**config.mk**
```make
export PLATFORM = asap7
export DESIGN_NAME = trisc_control
export DESIGN_NICKNAME = d
export VERILOG_FILES = /design/src/rtl/trisc_pkg.sv /design/src/rtl/trisc_pc.sv /design/src/rtl/trisc_control.sv
export SDC_FILE = /design/constraint.sdc
export NUM_CORES = 1
export LEC_CHECK = 0
export BUFFER_PORTS_ARGS = -buffer_cell BUFx2_ASAP7_75t_R
export CAP_MARGIN = 5
export CORE_ASPECT_RATIO = 0.8
export CORE_UTILIZATION = 52
export CORNER = TC
export CTS_CLUSTER_DIAMETER = 8
export DETAILED_ROUTE_END_ITERATION = 6
export PLACE_DENSITY = 0.8
export RECOVER_POWER = 25
export SYNTH_ARGS = -nofsm -noshare
export SYNTH_HDL_FRONTEND = slang
export SYNTH_SLANG_ARGS = --single-unit
```
**constraint.sdc**
```tcl
# times in ps, capacitances in fF
create_clock -name CLK -period 280 [get_ports CLK]
set_input_delay 56 -clock CLK [delete_from_list [all_inputs] [get_ports CLK]]
set_output_delay 56 -clock CLK [all_outputs]
set_load 0.5 [all_outputs]
```
**src/rtl/trisc_pkg.sv**
```systemverilog
// Shared types and constants for the TRISC instruction sequencer.
package trisc_pkg;

    localparam int unsigned INSTR_ADDR_W = 4;
    localparam int unsigned INSTR_OP_W   = 4;

    typedef enum logic [2:0] {
        StIdle    = 3'd0,
        StFetch   = 3'd1,
        StDecode  = 3'd2,
        StExecute = 3'd3,
        StHalt    = 3'd4
    } state_e;

    localparam logic [INSTR_OP_W-1:0] OP_NOP = 4'h0;
    localparam logic [INSTR_OP_W-1:0] OP_LDA = 4'h1;
    localparam logic [INSTR_OP_W-1:0] OP_ADD = 4'h2;
    localparam logic [INSTR_OP_W-1:0] OP_SUB = 4'h3;
    localparam logic [INSTR_OP_W-1:0] OP_STA = 4'h4;
    localparam logic [INSTR_OP_W-1:0] OP_JMP = 4'h5;
    localparam logic [INSTR_OP_W-1:0] OP_JZ  = 4'h6;
    localparam logic [INSTR_OP_W-1:0] OP_HLT = 4'h7;

    localparam logic [1:0] ALU_PASS = 2'b00;
    localparam logic [1:0] ALU_ADD  = 2'b01;
    localparam logic [1:0] ALU_SUB  = 2'b10;

endpackage

```
**src/rtl/trisc_pc.sv**
```systemverilog
// Program counter: synchronous clear, then load, then increment with wrap.
module trisc_pc #(
    parameter int unsigned ADDR_W = 4
) (
    input  logic              CLK,
    input  logic              CLEAR,
    input  logic              load,
    input  logic              inc,
    input  logic [ADDR_W-1:0] target,
    output logic [ADDR_W-1:0] pc
);

    logic [ADDR_W-1:0] pc_q;

    always_ff @(posedge CLK) begin
        if (CLEAR) begin
            pc_q <= '0;
        end else if (load) begin
            pc_q <= target;
        end else if (inc) begin
            pc_q <= pc_q + ADDR_W'(1);
        end
    end

    assign pc = pc_q;

endmodule

```
**src/rtl/trisc_control.sv**
```systemverilog
// TRISC sequencer: fetch/decode/execute FSM driving accumulator, ALU and memory strobes.
module trisc_control
    import trisc_pkg::*;
#(
    parameter int unsigned ADDR_W = INSTR_ADDR_W,
    parameter int unsigned OP_W   = INSTR_OP_W
) (
    input  logic                   CLK,
    input  logic                   CLEAR,
    input  logic                   RUN,
    input  logic [OP_W+ADDR_W-1:0] INSTR,
    input  logic                   ZFLAG,
    output logic [ADDR_W-1:0]      PC,
    output logic [OP_W+ADDR_W-1:0] IR,
    output logic                   ACC_LD,
    output logic [1:0]             ALU_OP,
    output logic                   MEM_WR,
    output logic                   HALTED,
    output logic [2:0]             STATE
);

    localparam int unsigned IW = OP_W + ADDR_W;

    state_e          state_q;
    logic [IW-1:0]   ir_q;
    logic            acc_ld_q;
    logic [1:0]      alu_op_q;
    logic            mem_wr_q;
    logic            halted_q;
    logic [OP_W-1:0] opcode;
    logic            pc_load;
    logic            pc_inc;

    assign opcode = ir_q[IW-1:ADDR_W];

    always_comb begin
        pc_load = 1'b0;
        pc_inc  = 1'b0;
        if (state_q == StExecute) begin
            pc_load = (opcode == OP_JMP) || ((opcode == OP_JZ) && ZFLAG);
            pc_inc  = !pc_load && (opcode != OP_HLT);
        end
    end

    trisc_pc #(
        .ADDR_W (ADDR_W)
    ) u_pc (
        .CLK    (CLK),
        .CLEAR  (CLEAR),
        .load   (pc_load),
        .inc    (pc_inc),
        .target (ir_q[ADDR_W-1:0]),
        .pc     (PC)
    );

    // Strobes are registered on the DECODE->EXECUTE edge so they are high exactly in EXECUTE.
    always_ff @(posedge CLK) begin
        if (CLEAR) begin
            state_q  <= StIdle;
            ir_q     <= '0;
            acc_ld_q <= 1'b0;
            alu_op_q <= ALU_PASS;
            mem_wr_q <= 1'b0;
            halted_q <= 1'b0;
        end else begin
            acc_ld_q <= 1'b0;
            alu_op_q <= ALU_PASS;
            mem_wr_q <= 1'b0;
            case (state_q)
                StIdle: begin
                    if (RUN) state_q <= StFetch;
                end
                StFetch: begin
                    ir_q    <= INSTR;
                    state_q <= StDecode;
                end
                StDecode: begin
                    state_q <= StExecute;
                    case (opcode)
                        OP_LDA: begin
                            acc_ld_q <= 1'b1;
                            alu_op_q <= ALU_PASS;
                        end
                        OP_ADD: begin
                            acc_ld_q <= 1'b1;
                            alu_op_q <= ALU_ADD;
                        end
                        OP_SUB: begin
                            acc_ld_q <= 1'b1;
                            alu_op_q <= ALU_SUB;
                        end
                        OP_STA:  mem_wr_q <= 1'b1;
                        default: ;
                    endcase
                end
                StExecute: begin
                    if (opcode == OP_HLT) begin
                        state_q  <= StHalt;
                        halted_q <= 1'b1;
                    end else begin
                        state_q <= RUN ? StFetch : StIdle;
                    end
                end
                StHalt: ;
                default: begin
                    state_q  <= StIdle;
                    halted_q <= 1'b0;
                end
            endcase
        end
    end

    assign IR     = ir_q;
    assign ACC_LD = acc_ld_q;
    assign ALU_OP = alu_op_q;
    assign MEM_WR = mem_wr_q;
    assign HALTED = halted_q;
    assign STATE  = state_q;

endmodule

```
# Word level (Yosys, flattened, before mapping)
# Cells that the tools add are included.
dict set report totals {
  register_bits 20
}
dict set report op_classes {
  add_sub_neg 1
  eq_ne 14
  mux 13
  bitwise 3
  reduce_logical 11
}
# operator count
set ops {}
lappend ops {{4-bit by 3-bit equality test with 1-bit output (second input constant)} 4}
lappend ops {{3-bit case mux with 5 select lines} 1}
lappend ops {{4-bit by 2-bit equality test with 1-bit output (second input constant)} 2}
lappend ops {{4-bit two-way mux} 2}
lappend ops {{3-bit by 2-bit equality test with 1-bit output (second input constant)} 2}
lappend ops {{1-bit two-way mux} 6}
lappend ops {{3-bit two-way mux} 2}
lappend ops {{4-bit by 1-bit adder with 4-bit output (second input constant)} 1}
lappend ops {{4-bit by 1-bit equality test with 1-bit output (second input constant)} 1}
lappend ops {{4-bit by 3-bit inequality test with 1-bit output (second input constant)} 1}
lappend ops {{2-bit case mux with 2 select lines} 1}
lappend ops {{2-bit AND reduction} 2}
lappend ops {{4-bit OR reduction} 1}
lappend ops {{3-bit by 1-bit equality test with 1-bit output (second input constant)} 1}
lappend ops {{3-bit equality test (second input constant)} 1}
lappend ops {{3-bit zero test} 1}
lappend ops {{1-bit NOT} 3}
lappend ops {{3-bit OR reduction} 1}
lappend ops {{1-bit logical AND} 2}
lappend ops {{2-bit by 1-bit inequality test with 1-bit output (second input constant)} 1}
lappend ops {{2-bit inequality test (second input constant)} 1}
lappend ops {{1-bit case mux with 2 select lines} 1}
lappend ops {{2-bit nonzero test} 1}
lappend ops {{2-bit OR reduction} 1}
lappend ops {{other kinds (2)} 2}

# Logic depth before layout (Yosys ltp)
dict set report depth {
  ltp_word 8
  ltp_mapped 7
  depth_no_buf 5
}

# Modules after synthesis
# A second synthesis with hierarchy kept.
dict set report hier_totals {
  hier_cells 125
  area_unflattened_um2 16.169
}
# mod n_inst cells_per_inst area_each_um2 seq_area_each_um2
set modules_own_cells {}
lappend modules_own_cells {trisc_control 1 93 12.203 4.666}
lappend modules_own_cells {trisc_pc 1 32 3.966 1.166}

# Least setup slack after synthesis
# No wires, ideal clock.
dict set report synth_path {
  kind {register -> register}
  startpoint {register ir_q[4] (netlist: IR[4])}
  endpoint {register u_pc.pc_q[2] (netlist: u_pc.pc[2])}
  t_arrival_ps 223.6
  required_ps 260.1
  setup_slack_ps 36.5
  path_stages_with_launch 6
  cell_sequence {DFFHQNx1 NOR2x1 AND3x1 NOR2x2 AND5x1 OA31x2}
}
dict set report synth_via {
  elab_chain_cells 7
}
# element line
set synth_lines {}
lappend synth_lines {{start, declared} trisc_control.sv:25} ;# logic [IW-1:0] ir_q;
lappend synth_lines {{start signal, assigned} trisc_control.sv:60} ;# ir_q <= '0;
lappend synth_lines {{start signal, assigned} trisc_control.sv:74} ;# ir_q <= INSTR;
lappend synth_lines {{4-bit by 3-bit equality test with 1-bit output} trisc_control.sv:40} ;# pc_load = (opcode == OP_JMP) || ((opcode == OP_JZ) && ZFLAG);
lappend synth_lines {{1-bit logical AND} trisc_control.sv:40}
lappend synth_lines {{1-bit logical OR} trisc_control.sv:40}
lappend synth_lines {{1-bit zero test} trisc_control.sv:41} ;# pc_inc = !pc_load && (opcode != OP_HLT);
lappend synth_lines {{1-bit logical AND} trisc_control.sv:41}
lappend synth_lines {{1-bit two-way mux} trisc_control.sv:39} ;# if (state_q == StExecute) begin
lappend synth_lines {{2-bit nonzero test (no line)} -}
lappend synth_lines {{end signal, assigned} trisc_pc.sv:19} ;# pc_q <= target;
lappend synth_lines {{end signal, assigned} trisc_pc.sv:21} ;# pc_q <= pc_q + ADDR_W'(1);
lappend synth_lines {{end, declared} trisc_pc.sv:13} ;# logic [ADDR_W-1:0] pc_q;
# Parallel ways exist; a longest one is shown, timed or not.
# A chain may end at the register's enable or synchronous reset.

# Final worst setup path
dict set report layout_path {
  startpoint {register state_q[1] (netlist: STATE[1])}
  endpoint {register u_pc.pc_q[2] (netlist: u_pc.pc[2])}
}
dict set report layout_via {
  elab_chain_cells 3
}
# element line
set layout_lines {}
lappend layout_lines {{start, declared} trisc_control.sv:24} ;# state_e state_q;
lappend layout_lines {{start signal, assigned} trisc_control.sv:59} ;# state_q <= StIdle;
lappend layout_lines {{start signal, assigned} trisc_control.sv:71} ;# if (RUN) state_q <= StFetch;
lappend layout_lines {{start signal, assigned} trisc_control.sv:75} ;# state_q <= StDecode;
lappend layout_lines {{3-bit by 2-bit equality test with 1-bit output *} trisc_control.sv:39}
lappend layout_lines {{1-bit two-way mux} trisc_control.sv:39}
lappend layout_lines {{4-bit two-way mux / 2-bit nonzero test (equally long branches)} -}
# Every way passes the cells marked *; elsewhere a longest branch is shown, timed or not.

==> impl_metrics.ini <==
[cells_and_area]
drive_above_1_share_pct = 46.10
final_common_cell = BUFx2
area_delta_synth_final_pct = 21.85
num-nets-final = 154
post-route-cell-area_sq_um = 17.64
postLayoutCoreUtil_pct = 65.90
final_cells = 175
mostFrequentLayoutCells = BUFx2, DFFHQNx1, INVx1, NAND2x1
n_fill_cell = 147
n_antenna_cell = 0

[global_route]
grt_max_degree = 17
grt_pass1_vias = 1034
overflow = 0
grt_pass1_wl_microns = 425
track_usage_pct = 6.455

[sta]
finalSetupViolations = 0
slew_headroom_pct = 72.18
drv_slew = 0
rsz0062_at_grt = false
hold_viol = 0
clock_skew_ps = 4.964
fin_crit_sh_pct = 92.73
fmax_mhz = 3851
worst_slew_pin_slew_ps = 89.02
layout_min_cycle_time_ps = 259.6
tns_ps = 0

[yosys]
yosysUniqueCellTypes = 26
syn_area_per_cell_sq_um = 0.1341
ys_top_cells_by_area = DFFHQNx1, OA211x2, NAND2x1
syn_area_sq_um = 14.48
synth_warnings = 1
ys_ff_latch = 20
synth_top_area_share_pct = 40.28
seq_area_frac_synth_pct = 40.28
synthCells = 108
synth-async-reset-ratio_pct = 0
yosys.area.top_type = DFFHQNx1
synth_nets = 120
synthFlopType = DFFHQNx1

[floorplan]
die_h_microns = 6.719
core_sq_um = 26.77
row_count = 17
die_area_sq_um = 53.07
fp.dieW_microns = 7.899
start_util_pct = 54.08
io_pins = 32

[detailed_routing]
first_iter_violations = 52
dr_total_vias = 1053
wl_m3_microns = 122
drtPass1Iterations = 2
viasPerCell = 6.017
m4_wirelength_microns = 27
ant_nets = 0
drc_errors = 0
wirelength_microns = 258
wl_m2_microns = 95
wl_per_cell_microns = 1.474

[placed_design]
dp_hpwl_microns = 205.7
placedCellCount = 171
dpl-instance-area_sq_um = 17.36
gp_congestion = 0.4854
port_buffers = 31

[min_path]
hold_path_class = in2reg

[pwr]
totalPowerFinal_uw = 185.5
p_per_area_nw_per_um2 = 10520
p_leak_uw = 0.01535
max-vdd-ir-drop_mv = 8.067

[worst_setup_path]
critPathKind = reg2reg
cp_max_fo = 11
critPathLaunchType = flip-flop
cp-end-kind = flip-flop
required_ps = 328
cp.arrival_ps = 308

[cts]
cts_resized = 0
path_clk_slew_ps = 37
h-tree-depth = 1
ctsHoldBuffers = 0
cts_root_buffer = BUFx2
cts_made_buffers = 3
cts_tree = built
clock_path_buffers = 2
cts.sinks = 20
clock_latency_ps = 48
postCtsSetupRepairBufs = 0

[status]
status = complete, no violations

[run]
drv_cap = 0
## synthesized netlist by cell type, drive strengths merged, types with 2 or more instances
| cell type | n |
|---|---|
| AND5 | 3 |
| NAND2 | 10 |
| AO21 | 2 |
| OAI22 | 3 |
| AND2 | 2 |
| INV | 22 |
| OA211 | 9 |
| AND4 | 3 |
| BUF | 5 |
| OA31 | 4 |
| DFFHQN | 20 |
| OR3 | 5 |
| AND3 | 9 |
| NOR2 | 5 |
| OA21 | 3 |
## cell type report
class                      count  area, sq um  share of cell area, %
sequential                    20        5.832                  33.06
timing repair buffer          34        2.508                  14.21
clock inverter                 1      0.07290                 0.4132
clock buffer                   3       0.2187                  1.240
inverter                      22        1.181                  6.694
tap                           34       0.9914                  5.620
multi-input combinational     61        6.838                  38.76
## cells by family (layout without fill, tap and decap cells)
| group | Yosys count | after routing | synth area share [%] |
|---|---|---|---|
| buffers and inverters | 27 | 60 | 12.49 |
| AO/OA/AOI/OAI | 23 | 23 | 21.25 |
| XOR/XNOR | 1 | 1 | 1.108 |
| AND/OR/NAND/NOR | 37 | 37 | 24.87 |
| flip-flops | 20 | 20 | 40.28 |
## stage by stage
| stage | worst slack (ps) | hold WS [ps] |
|---|---|---|
| 5_1_grt | 14.81 | 14.56 |
| 6_report | 20.36 | 13.81 |
| 4_1_cts | 21.64 | 13.72 |
| 3_3_place_gp | 25.11 | 67.99 |
| 3_5_place_dp | 23.15 | 65.73 |
| 2_1_floorplan | 36.51 | 50.71 |
## path summary, 6_finish.rpt
kind / cells past startpoint / startpoint / slack [ps] / to
worst max-delay path: 5 / STATE[1] / 20 / u_pc.pc[2]
worst min-delay path: 2 / CLEAR / 14 / HALTED
worst max register to register: 5 / STATE[1] / 20 / u_pc.pc[2]
worst min register to register: 2 / HALTED / 67 / HALTED
## worst max-delay path: stages (launching register included)
cell,delay (ps)
DFFHQNx1,78
INVx4,18
AND5x2,45
OAI21x1,37
OA211x2,57
OA31x2,24
## state kept, by name (all words and copies together) (netlist names)
register and flops:
ALU_OP 2, ACC_LD 1, u_pc.pc 4, HALTED 1, MEM_WR 1, IR 8
STATE 3
## power by group
group          switching (uW)  leakage, uW  total, uW  internal [uW]
sequential               9.98      0.00445        104           94.2
clock                    26.9     0.000281       39.6           12.6
combinational            18.1       0.0106       41.8           23.6
total                    55.0       0.0154        186            130
## routing by layer
metal,vias to the layer above,part of all wire [%],global-route usage (%)
M7,-,0,0
M3,55,47,12.82
M6,0,0,0
M4,18,10,3.909
M5,0,5.0,1.969
M2,550,37,13.00
M1,430,-,-
Note: power is estimated with default switching activity, not from simulation.
